<file path="config.mk">
export PLATFORM = ihp-sg13g2
export DESIGN_NAME = cp0_exc_ctrl
export DESIGN_NICKNAME = d
export VERILOG_FILES = /design/src/rtl/cp0_pkg.sv /design/src/rtl/cp0_exc_ctrl.sv
export SDC_FILE = /design/constraint.sdc
export NUM_CORES = 1
export LEC_CHECK = 0
export ABC_AREA = 1
export ABC_CLOCK_PERIOD_IN_PS = 1300
export BUFFER_PORTS_ARGS = -buffer_cell sg13g2_buf_2
export CORE_AREA = 18 18 126 172
export DETAILED_ROUTE_END_ITERATION = 12
export DIE_AREA = 0 0 144 190
export PLACE_DENSITY_LB_ADDON = 0.05
export SLEW_MARGIN = 10
export SYNTH_ARGS = -nofsm -noshare
export SYNTH_HDL_FRONTEND = slang
export SYNTH_SLANG_ARGS = --single-unit
</file>
<file path="constraint.sdc">
create_clock -name clk -period 1.3 [get_ports clk]
set_input_delay 0.065 -clock clk [delete_from_list [all_inputs] [get_ports clk]]
set_output_delay 0.065 -clock clk [all_outputs]
set_load 0.1 [all_outputs]
</file>
<file path="src/rtl/cp0_pkg.sv">
// Shared CP0 definitions: exception codes, register numbers, bit positions, defaults.
package cp0_pkg;

  // ExcCode values
  localparam logic [4:0] EXC_INT  = 5'd0;
  localparam logic [4:0] EXC_ADEL = 5'd4;
  localparam logic [4:0] EXC_ADES = 5'd5;
  localparam logic [4:0] EXC_RI   = 5'd10;
  localparam logic [4:0] EXC_OV   = 5'd12;

  // CP0 register numbers
  localparam logic [4:0] CP0_SR    = 5'd12;
  localparam logic [4:0] CP0_CAUSE = 5'd13;
  localparam logic [4:0] CP0_EPC   = 5'd14;
  localparam logic [4:0] CP0_PRID  = 5'd15;

  // SR bit positions
  localparam int unsigned SR_IE_BIT  = 0;
  localparam int unsigned SR_EXL_BIT = 1;
  localparam int unsigned SR_IM_LO   = 10;
  localparam int unsigned SR_IM_HI   = 15;

  // Cause bit positions
  localparam int unsigned CAUSE_EXC_LO = 2;
  localparam int unsigned CAUSE_EXC_HI = 6;
  localparam int unsigned CAUSE_IP_LO  = 10;
  localparam int unsigned CAUSE_IP_HI  = 15;
  localparam int unsigned CAUSE_BD_BIT = 31;

  // EPC is word aligned
  localparam logic [31:0] EPC_MASK = 32'hFFFF_FFFC;

  localparam logic [31:0] DEF_HANDLER_PC = 32'h0000_4180;
  localparam logic [31:0] DEF_PRID_VAL   = 32'h0000_4C34;

endpackage

</file>
<file path="src/rtl/cp0_exc_ctrl.sv">
// CP0 exception receiver at the M stage: accepts exceptions/interrupts, raises a
// one-cycle redirect, keeps SR/Cause/EPC and services mfc0/mtc0/eret.
module cp0_exc_ctrl
  import cp0_pkg::*;
#(
  parameter logic [31:0] HANDLER_PC = DEF_HANDLER_PC,
  parameter logic [31:0] PRID_VAL   = DEF_PRID_VAL
) (
  input  logic        clk,
  input  logic        reset_n,
  input  logic [4:0]  exc_code,
  input  logic [31:0] pc_m,
  input  logic        bd_m,
  input  logic [5:0]  hw_int,
  input  logic        cp0_we,
  input  logic [4:0]  cp0_addr,
  input  logic [31:0] cp0_wdata,
  input  logic        eret_m,
  output logic [31:0] cp0_rdata,
  output logic        exc_req,
  output logic [31:0] handler_pc,
  output logic [31:0] epc_out
);

  logic [5:0]  sr_im_q, sr_im_d;
  logic        sr_exl_q, sr_exl_d;
  logic        sr_ie_q, sr_ie_d;
  logic        cause_bd_q, cause_bd_d;
  logic [5:0]  cause_ip_q, cause_ip_d;
  logic [4:0]  cause_exc_q, cause_exc_d;
  logic [31:0] epc_q, epc_d;

  logic int_req;
  logic exc_accept;

  assign int_req    = (|(hw_int & sr_im_q)) & sr_ie_q & ~sr_exl_q;
  assign exc_accept = ~sr_exl_q & (int_req | (exc_code != EXC_INT));

  assign exc_req    = exc_accept;
  assign handler_pc = HANDLER_PC;
  assign epc_out    = epc_q;

  // Next-state: accept wins outright; otherwise mtc0 lands and eret then clears EXL.
  always_comb begin
    sr_im_d     = sr_im_q;
    sr_exl_d    = sr_exl_q;
    sr_ie_d     = sr_ie_q;
    cause_bd_d  = cause_bd_q;
    cause_exc_d = cause_exc_q;
    cause_ip_d  = hw_int;
    epc_d       = epc_q;
    if (exc_accept) begin
      sr_exl_d    = 1'b1;
      cause_exc_d = int_req ? EXC_INT : exc_code;
      cause_bd_d  = bd_m;
      epc_d       = (bd_m ? (pc_m - 32'd4) : pc_m) & EPC_MASK;
    end else begin
      if (cp0_we) begin
        case (cp0_addr)
          CP0_SR: begin
            sr_im_d  = cp0_wdata[SR_IM_HI:SR_IM_LO];
            sr_exl_d = cp0_wdata[SR_EXL_BIT];
            sr_ie_d  = cp0_wdata[SR_IE_BIT];
          end
          CP0_EPC: epc_d = cp0_wdata & EPC_MASK;
          default: ;
        endcase
      end
      if (eret_m) begin
        sr_exl_d = 1'b0;
      end
    end
  end

  // CP0 state registers
  always_ff @(posedge clk or negedge reset_n) begin
    if (!reset_n) begin
      sr_im_q     <= '0;
      sr_exl_q    <= 1'b0;
      sr_ie_q     <= 1'b0;
      cause_bd_q  <= 1'b0;
      cause_ip_q  <= '0;
      cause_exc_q <= '0;
      epc_q       <= '0;
    end else begin
      sr_im_q     <= sr_im_d;
      sr_exl_q    <= sr_exl_d;
      sr_ie_q     <= sr_ie_d;
      cause_bd_q  <= cause_bd_d;
      cause_ip_q  <= cause_ip_d;
      cause_exc_q <= cause_exc_d;
      epc_q       <= epc_d;
    end
  end

  // mfc0 read mux, unimplemented bits read as zero
  always_comb begin
    cp0_rdata = '0;
    case (cp0_addr)
      CP0_SR: begin
        cp0_rdata[SR_IM_HI:SR_IM_LO] = sr_im_q;
        cp0_rdata[SR_EXL_BIT]        = sr_exl_q;
        cp0_rdata[SR_IE_BIT]         = sr_ie_q;
      end
      CP0_CAUSE: begin
        cp0_rdata[CAUSE_BD_BIT]              = cause_bd_q;
        cp0_rdata[CAUSE_IP_HI:CAUSE_IP_LO]   = cause_ip_q;
        cp0_rdata[CAUSE_EXC_HI:CAUSE_EXC_LO] = cause_exc_q;
      end
      CP0_EPC:  cp0_rdata = epc_q;
      CP0_PRID: cp0_rdata = PRID_VAL;
      default:  cp0_rdata = '0;
    endcase
  end

endmodule

</file>
==> results of run 1 <==
==> layer usage <==
metal | share of wire (%) | vias up
Metal4 | 1.3 | 2
Metal1 | - | 1972
Metal5 | 0.028 | -
Metal3 | 42 | 66
Metal2 | 57 | 1659
==> registers in the layout, indices dropped and copies added, names as in the netlist <==
signal,count
sr_ie_q,1
cause_bd_q,1
cause_ip_q,6
sr_exl_q,1
epc_out,30
sr_im_q,6
cause_exc_q,5
==> worst paths after layout <==
check                      slack [ns]  cells past startpoint                    endpoint
setup / recovery                 0.07                     10      epc_out[5]$_DFFE_PN0P_
max in group asynchronous        0.78                      3     epc_out[29]$_DFFE_PN0P_
min in group asynchronous        0.12                      1  cause_exc_q[2]$_DFFE_PN0P_
hold reg to reg                  0.30                      2  cause_exc_q[0]$_DFFE_PN0P_
setup reg to reg                 0.07                     10      epc_out[5]$_DFFE_PN0P_
hold / removal                   0.04                      2        sr_exl_q$_DFFE_PN0P_
==> cells by family (layout without fill, tap and decap cells) <==
logic type,after synthesis,count (layout)
AOI/OAI and AO/OA,77,77
buffers and inverters,109,293
other,2,34
xor gates and xnor gates,5,5
and+or+nand+nor,239,239
DFF,50,50
muxes,4,4
==> layout by cell type, fill, tap and decap left out, types with 19 or more instances in the layout <==
cell type and count:
buf_2 142, nand2_1 84, inv_1 63, nand3_1 45
dfrbpq_1 44, buf_1 44, o21ai_1 43, nor2_1 40
tielo 31, buf_8 19
==> timing repair <==
| action | CTS | global route |
|---|---|---|
| pin swaps | 3 | 9 |
| hold buffers | 6 | 0 |
| gates resized for setup | 5 | 47 |
| endpoints found under the hold margin | 6 | 0 |
| setup buffers | 9 | 7 |
| setup endpoints to repair | 1 | 43 |
==> final cells by class <==
cell class,instances,area (sq um),area share (%)
Multi-Input combinational cell,325,2919,33.10
Timing Repair Buffer,219,2620,29.71
Sequential cell,50,2460,27.90
Inverter,59,328.4,3.724
Tie cell,34,246.8,2.798
Clock buffer,9,212.3,2.407
Clock inverter,6,32.66,0.3703
==> per-stage QoR <==
stage,hold WS [ns],cells,setup slack (ns)
CTS,0.03465,698,0.01141
floorplan,0.09723,518,0.009238
detailed placement,0.1658,670,-0.002518
global placement,0.1628,670,0.01743
finish,0.04394,702,0.06534
global route,0.03837,702,-0.05980
==> power by group through the flow <==
stage                     logic (mW)  registers, mW  clock network (mW)
after detailed placement        4.12           3.27                   0
after CTS                       4.22           3.25               0.950
after global placement          4.09           3.26                   0
final                           4.72           3.25               0.927
after floorplan                 1.53           4.75                   0
after global routing            5.00           3.32                1.01
==> summary.md, run 1 <==
| Metric | Value |
|---|---|
| Tap cells | 0 |
| CTS tree | done |
| CTS root buffer | buf_8 |
| Post-synth cell types | 30 |
| Seq/Total Area, Yosys | roughly two fifths |
| Pint | about 5.1 mW |
| 1st-pass router iterations | 4 |
| Logic gate share of total power | between 50% and 60% |
| Syn_area_per_cell | ~12 sq um |
| Lkg Pwr | between 500 and 600 nW |
| Fill count | slightly above 1000 |
| Antenna cells | 0 |
| Die H | roughly 190 um |
| Sw frac | between 40% and 50% |
| Post-route minimum period | roughly 1.2 ns |
| Max-fanout violation count | 0 |
| WL/cell | between 20 and 30 um |
| CP endpoint kind | flop |
| Worst hold path type | input pin to flop |
| Synth Warn # | 1 |
| Cell with the most instances after synthesis | nand2_1 |
| Switching Power | about 3.8 mW |
| Latest clock arrival within the worst-skew pair | between 0.15 and 0.2 ns |
| Max Fclk | 809.9 MHz |
| Outcome | finished, final reports clean |
| VDD IR max | 9.183 mV |
| Core ar. | roughly 16000 sq um |
| Final worst path period share | a little over nine tenths |
| RSZ-0062 raised after global routing | true |
| First-pass GRT wire length | around 27 mm |
| Slew margin rel. | 89.75% |
| CP max stage delay | between 0.15 and 0.2 ns |
| Clock net sink count | 50 |
| Tightest Pin Transition | around 0.26 ns |
| GR Util Metal2 | 23.60% |
| Critical Path Start Type | flop |
| Final Core Density | between 50% and 60% |
| Pwr Total | approximately 8.9 mW |
| Final setup violation count | 0 |
| Vias in the first global route | ~3800 |
| Via Count | around 3700 |
| Syn Std Cell Area | approximately 6000 sq um |
| Crit path max-delay family | simple AND/OR/NAND/NOR gates |
| Cell Rows | 40 |
| Hold Fails Final Rpt | 0 |
| Synth Flop Type | dfrbpq_1 |
| Critical path class | flop to flop |
| Setup TNS | 0 ns |
| Initial antenna violation count | 0 |
| Clock transition at the registers of the reported paths | about 0.030 ns |
| DP Area | 8032 sq um |
| Top Usage Layer GRT | Metal2 |
| Mux cell area share after synthesis | about 1.2% |
| Die width | about 140 um |
| Crit-path max FO | 8 |
| DRT Wirelength | 17.96 mm |
| Mapped Cells | just under 500 |
| Share of post-route cells with drive strength above 1 | between 20% and 30% |
| Ranking of synthesized cells by area | dfrbpq_1 40%, nand2_1 11%, nand3_1 6.7%, o21ai_1 6.4%, inv_1 5.2% |
| XOR/XNOR Fraction of Synth Area | between 1 and 1.5% |
| DRC | 0 |
| Top cell type's share of synthesized area | roughly two fifths |
| Compound-Gate Fraction of Synth Area | between 10% and 20% |
| Critical-path cell list | nand2_2 > nand3_1 > o21ai_1 > nand2_2 > buf_8 > nor2_2 > buf_8 > buf_16 > a21oi_1 > a22oi_1 |
| Required time worst endpoint | about 1.4 ns |
| Area leader, netlist | dfrbpq_1 |
| WL Metal2 | approximately 10 mm |
| Flop pwr share | roughly 37% |
| Max-slew violation total from the final report | 0 |
| Number of max-cap violations | 0 |
| I/O pin total | 182 |
| Simple-Gate Fraction of Synth Area | 32.79% |
| Count of input and output buffers | between 100 and 150 |
| Worst setup path start | sr_im_q[5]$_DFFE_PN0P_ |
| Synth top cells by count | 92 x nand2_1, 58 x inv_1, 50 x dfrbpq_1, 45 x nand3_1, 43 x o21ai_1 |
| Worst Min Path Start | eret_m |
| Metal4 usage | 0% |
| WP buf/inv | 3 |
| Net count, final | ~800 |
| Metal3 WL | 7.562 mm |
| Clock share of power | 10.4% |
| Total GRT Usage | roughly 9% |
| Data arrival, critical path | 1.28 ns |
| Initial DRC Count | approximately 260 |
| GP Congestion | 0.5912 |
| Metal3 track demand over resource | roughly an eighth |
| Initial Util | 37.21% |
| Antenna Violating Nets Remaining | 0 |
| CTS Buf Count | 9 |
| Total grt overflow | 0 |
| Cell Pwr Density | between 1000 and 1500 nW/um^2 |
| Largest family of logic cells by synthesized area | simple AND/OR/NAND/NOR gates |
| Largest net degree at the start of global routing | 9 |
| WL Metal4 | approximately 240 um |
| Worst Skew | 0.004434 ns |
| Slowest CP cell | dfrbpq_2 |
| #FFs+latches synth | 50 |
| Reg2reg start | sr_im_q[5]$_DFFE_PN0P_ |
| Fin area | 8820 sq um |
| Clock tree buffer depth | 2 |
| DIE AREA | between 20000 and 30000 sq um |
| H-tree depth | 3 |
| Synth-to-Final Area Change | 45.80% |
| Post-DP HPWL | about 15 mm |
| Vias per std cell | roughly 5.3 |
Note: power is estimated with default switching activity, not from simulation.
==> run 2: changes to the inputs <==
--- a/config.mk
+++ b/config.mk
@@ -6,12 +6,13 @@
 export NUM_CORES = 1
 export LEC_CHECK = 0
 export ABC_AREA = 1
-export ABC_CLOCK_PERIOD_IN_PS = 1300
+export ABC_CLOCK_PERIOD_IN_PS = 1000
 export BUFFER_PORTS_ARGS = -buffer_cell sg13g2_buf_2
 export CORE_AREA = 18 18 126 172
 export DETAILED_ROUTE_END_ITERATION = 12
 export DIE_AREA = 0 0 144 190
 export PLACE_DENSITY_LB_ADDON = 0.05
+export SETUP_SLACK_MARGIN = 0.15
 export SLEW_MARGIN = 10
 export SYNTH_ARGS = -nofsm -noshare
 export SYNTH_HDL_FRONTEND = slang
==> constraint.sdc (replaced) <==
create_clock -name clk -period 1 [get_ports clk]
set_input_delay 0.05 -clock clk [delete_from_list [all_inputs] [get_ports clk]]
set_output_delay 0.05 -clock clk [all_outputs]
set_load 0.1 [all_outputs]
==> summary.md, run 2 (same netlist as run 1, synthesis figures left out) <==
| Metric | Value |
|---|---|
| I/O pin total | about 180 |
| Slowest CP cell | o21ai_1 |
| Final setup violation count | 45 |
| Antenna Violating Nets Remaining | 0 |
| Fill count | about 810 |
| WL Metal2 | 11.46 mm |
| Post-route minimum period | 1.331 ns |
| Hold_ws | -0.02625 ns |
| Via Count | ~4000 |
| Initial Util | roughly 37% |
| Max-slew violation total from the final report | 0 |
| Largest register FFs | 30 |
| VDD IR max | about 19 mV |
| Outcome | finished, violations left |
| Setup WS post-layout | -0.3305 ns |
| Number of max-cap violations | 0 |
| Pwr Total | around 13 mW |
| Lkg Pwr | approximately 440 nW |
| Top Usage Layer GRT | Metal2 |
| Total GRT Usage | 9.679% |
| RSZ-0062 raised after global routing | true |
| Area of the multi-input gates | roughly 3100 sq um |
| Crit-path max FO | 5 |
| Commonest non-fill, non-tap cell in the layout | buf_2 |
| Die H | ~190 um |
| Metal3 track demand over resource | between 10% and 20% |
| DRT Wirelength | approximately 20 mm |
| Synth-to-Final Area Change | 85.96% |
| DRC | 0 |
| Total grt overflow | 0 |
| H-tree depth | 3 |
| First-pass GRT wire length | between 20 and 30 mm |
| Register area | between 2000 and 3000 sq um |
| Vias in the first global route | ~4000 |
| Net count, final | between 800 and 900 |
| Latest clock arrival within the worst-skew pair | approximately 0.18 ns |
| CTS Buf Count | 9 |
| Pre-CTS WS | -0.2455 ns |
| Failing checks | negative hold slack, negative setup slack |
| DIE AREA | 27360 sq um |
| CTS root buffer | buf_8 |
| Initial DRC Count | 233 |
| Critical path class | flop to flop |
| Worst Skew | between 0.004 and 0.005 ns |
| Antenna cells | 0 |
| Critical-path cell list | nand2_1 > nand3_1 > o21ai_1 > buf_1 > buf_2 > buf_2 > buf_1 > buf_1 > buf_2 > buf_8 > nand3_1 > o21ai_1 |
| Final Core Density | 69.20% |
| Hold Fails Final Rpt | 1 |
| GP Congestion | 0.5957 |
| 1st-pass router iterations | 4 |
| Slew margin rel. | roughly nine tenths |
| CP endpoint kind | flop |
| WL Metal4 | about 840 um |
| Tap cells | 0 |
| CP max stage delay | 0.19 ns |
| Max Fclk | about 750 MHz |
| Die width | between 100 and 150 um |
| Metal3 WL | between 7 and 8 mm |
| Setup TNS | -11.11 ns |
| Clock net sink count | 50 |
| Initial antenna violation count | 0 |
| CTS tree | done |
| GR Util Metal2 | between 20 and 30% |
| Core ar. | 16260 sq um |
| Final worst path period share | 133.1% |
| Clock transition at the registers of the reported paths | ~0.03 ns |
| Post-DP HPWL | approximately 17 mm |
| Cell Rows | 40 |
| Worst hold path type | input pin to flop |
| Largest net degree at the start of global routing | 9 |
| Metal4 usage | 0.2548% |
| Max-fanout violation count | 0 |
| Clock tree buffer depth | 2 |
| Cell Pwr Density | around 1200 nW/um^2 |
| WL/cell | ~25 um |
| Most frequent cells in the layout | 126 x buf_2, 90 x buf_1, 58 x inv_1, 51 x nand2_1 |
| Vias per std cell | roughly 5.2 |
| Critical Path Start Type | flop |
| Tightest Pin Transition | 0.2678 ns |
| Hold buffers post-CTS | 5 |
| Count of input and output buffers | 145 |
| Data arrival, critical path | 1.37 ns |
| Share of post-route cells with drive strength above 1 | 42.89% |
| Required time worst endpoint | between 1 and 1.5 ns |
run 2: per-stage QoR:
step | instance area [sq um] | cells
finish | 11250 | 788
global route | 11250 | 788
CTS | 10350 | 776
detailed placement | 9716 | 743
global placement | 9716 | 743
floorplan | 6759 | 518
run 2: power by group:
group / total [mW] / switching (mW) / internal (mW)
clock: 1.21 / 0.514 / 0.692
sequential: 4.37 / 0.398 / 3.97
combinational: 7.54 / 4.42 / 3.12
total: 13.1 / 5.33 / 7.78
run 2: worst paths after layout:
kind / to / slack (ns) / from / cells after the start
setup / recovery: cause_exc_q[0]$_DFFE_PN0P_ / -0.33 / sr_im_q[5]$_DFFE_PN0P_ / 12
hold / removal: cause_ip_q[0]$_DFF_PN0_ / -0.03 / hw_int[0] / 1
setup reg to reg: cause_exc_q[0]$_DFFE_PN0P_ / -0.33 / sr_im_q[5]$_DFFE_PN0P_ / 12
hold reg to reg: epc_out[16]$_DFFE_PN0P_ / 0.30 / epc_out[16]$_DFFE_PN0P_ / 2
max in group asynchronous: cause_exc_q[0]$_DFFE_PN0P_ / 0.56 / reset_n / 2
min in group asynchronous: epc_out[8]$_DFFE_PN0P_ / 0.13 / reset_n / 1
run 2: area by class of cell:
cell class | instances | share of cell area, %
repair buffers | 304 | 42.15
multi-input cells | 325 | 27.87
flip-flops and latches | 50 | 22.26
inverters | 59 | 3.290
tie cells | 34 | 2.194
clock buffers | 10 | 1.952
clock inverters | 6 | 0.2903
run 2: repair_timing:
item | in CTS | in global routing
setup buffers | 12 | 12
endpoints found under the hold margin | 6 | 1
pin swaps | 13 | 33
gates resized for setup | 36 | 83
endpoints found under the setup margin | 75 | 68
run 2: per-layer routing:
metal	part of all wire, %	vias up
Metal3	39	95
Metal4	4.2	0
Metal5	0	-
Metal1	-	2147
Metal2	57	1826
run 2: worst max-delay path: cells and delay by family, from the launching register on:
family,cells,cell delay [ns]
and+or+nand+nor,3,0.22
AOI/OAI and AO/OA,2,0.24
buffers and inverters,7,0.54
DFF,1,0.18
==> run 3: changes to the inputs <==
--- a/config.mk
+++ b/config.mk
@@ -12,7 +12,6 @@
 export DETAILED_ROUTE_END_ITERATION = 12
 export DIE_AREA = 0 0 144 190
 export PLACE_DENSITY_LB_ADDON = 0.05
-export SETUP_SLACK_MARGIN = 0.15
 export SLEW_MARGIN = 10
 export SYNTH_ARGS = -nofsm -noshare
 export SYNTH_HDL_FRONTEND = slang
==> constraint.sdc (replaced) <==
create_clock -name clk -period 1 [get_ports clk]
set_input_delay 0.1 -clock clk [delete_from_list [all_inputs] [get_ports clk]]
set_output_delay 0.1 -clock clk [all_outputs]
set_load 0.1 [all_outputs]
==> summary.md, run 3 (same netlist as run 1, synthesis figures left out) <==
| Metric | Value |
|---|---|
| Outcome | finished, violations left |
| Failing checks | negative setup slack |
| Antenna cells | 0 |
| Count of input and output buffers | 145 |
| WL/cell | 25.36 um |
| Lkg Pwr | ~450 nW |
| Max Fclk | around 800 MHz |
| Slowest CP cell | dfrbpq_1 |
| CTS Buf Count | 9 |
| RSZ-0062 raised after global routing | true |
| Critical-path cell list | nand2_1 > nand3_1 > o21ai_1 > buf_1 > nand2_2 > buf_4 > nor2_2 > buf_2 > a21oi_1 > a22oi_1 |
| DP Area | roughly 9800 sq um |
| Initial antenna violation count | 0 |
| DRT Wirelength | 20.06 mm |
| Total grt overflow | 0 |
| Crit path max-delay family | buffers and inverters |
| Hold Fails Final Rpt | 0 |
| Clock net sink count | 50 |
| DRC | 0 |
| VDD IR max | around 19 mV |
| Largest register FFs | 30 |
| Sw frac | a little over two fifths |
| Tap cells | 0 |
| Tightest Pin Transition | between 0.2 and 0.25 ns |
| Cell Rows | 40 |
| Clock transition at the registers of the reported paths | ~0.030 ns |
| I/O pin total | 182 |
| Setup WS post-layout | -0.2721 ns |
| Initial DRC Count | about 240 |
| Cell Pwr Density | around 1100 nW/um^2 |
| Clock tree buffer depth | 2 |
| Most frequent cells in the layout | 131 x buf_2, 102 x buf_1, 62 x nand2_1, 59 x inv_1, 45 x nand3_1 |
| Max-slew violation total from the final report | 0 |
| CTS root buffer | buf_8 |
| Total GRT Usage | 9.552% |
| Slew margin rel. | around nine tenths |
| Switching Power | slightly above 5 mW |
| Critical Path Start Type | flop |
| Die width | 144 um |
| Vias in the first global route | around 4000 |
| Pint | between 6 and 7 mW |
| Logic gate share of total power | 54.0% |
| Data arrival, critical path | ~1.3 ns |
| DIE AREA | between 20000 and 30000 sq um |
| Crit-path max FO | 6 |
| Flop pwr share | a little over a third |
| Commonest non-fill, non-tap cell in the layout | buf_2 |
| Antenna Violating Nets Remaining | 0 |
| H-tree depth | 3 |
| Critical path class | flop to flop |
| 1st-pass router iterations | 4 |
| Pre-CTS WS | -0.3288 ns |
| Fin area | approximately 11000 sq um |
| Via Count | around 4100 |
| Post-DP HPWL | about 17 mm |
| GP Congestion | approximately 0.59 |
| Worst Skew | just under 0.006 ns |
| First-pass GRT wire length | around 29 mm |
| CP max stage delay | 0.18 ns |
| Max-fanout violation count | 0 |
| Die H | 190 um |
| Latest clock arrival within the worst-skew pair | 0.18 ns |
| Worst hold path type | input pin to flop |
| Largest net degree at the start of global routing | 9 |
| Clock share of power | roughly 10% |
| Post-route minimum period | roughly 1.3 ns |
| Final worst path period share | 127.2% |
| Final setup violation count | between 40 and 50 |
| Share of post-route cells with drive strength above 1 | approximately 40% |
| CTS tree | done |
| Core ar. | about 16000 sq um |
| Synth-to-Final Area Change | 78.22% |
| Required time worst endpoint | around 1.1 ns |
| Vias per std cell | between 5 and 6 |
| Number of max-cap violations | 0 |
| Initial Util | between 30% and 40% |
| CP endpoint kind | flop |
| Net count, final | around 870 |
| WP buf/inv | 3 |
run 3: metal layers:
layer / wire length (um) / part of all wire, % / GRT usage (%) / up-vias
Metal5: 0 / 0 / 0 / -
Metal4: 859 / 4.3 / 0.7475 / 0
Metal3: 7660 / 38 / 13.01 / 128
Metal2: 11540 / 58 / 26.38 / 1830
Metal1: - / - / - / 2152
run 3: stage by stage:
step	utilization (%)	hold WS [ns]	instances	setup TNS, ns	power [mW]
CTS	63.01	0.0001360	773	-8.704	11.71
detailed placement	60.31	0.1984	747	-8.818	10.31
global placement	60.31	0.1979	747	-7.728	10.24
floorplan	-	0.1322	518	-6.513	8.904
global route	66.32	0.07597	791	-14.65	12.65
finish	66.32	0.08332	791	-9.725	12.08
run 3: path summary, 6_finish.rpt:
kind,startpoint,end,slack (ns),depth (start not counted)
worst max-delay path,sr_im_q[0]$_DFFE_PN0P_,epc_out[5]$_DFFE_PN0P_,-0.27,10
worst min-delay path,eret_m,sr_exl_q$_DFFE_PN0P_,0.08,2
worst max register to register,sr_im_q[0]$_DFFE_PN0P_,epc_out[5]$_DFFE_PN0P_,-0.27,10
worst min register to register,epc_out[29]$_DFFE_PN0P_,epc_out[29]$_DFFE_PN0P_,0.29,2
max in group asynchronous,reset_n,cause_exc_q[4]$_DFFE_PN0P_,0.47,3
min in group asynchronous,reset_n,epc_out[8]$_DFFE_PN0P_,0.17,1
run 3: layout make-up:
cell class | count | area, sq um
inverter | 59 | 362.9
timing repair buffer | 308 | 4342
tie | 34 | 246.8
clock buffer | 9 | 212.3
fill | 839 | 5476
multi-input combinational | 325 | 3083
clock inverter | 6 | 32.66
sequential | 50 | 2502
run 3: power groups by stage:
stage	logic [mW]	clock network (mW)	registers [mW]
after floorplan	2.60	0	6.31
after global placement	5.89	0	4.35
after detailed placement	5.94	0	4.37
after CTS	6.13	1.23	4.34
after global routing	6.92	1.30	4.42
final	6.53	1.21	4.34
run 3: timing repair:
item                       in CTS  in global routing
hold endpoints to repair        2                  4
setup endpoints to repair      52                 74
pin swaps                       7                 23
setup buffers                  13                 31
hold buffers                    2                  4
gates resized for setup        13                 46
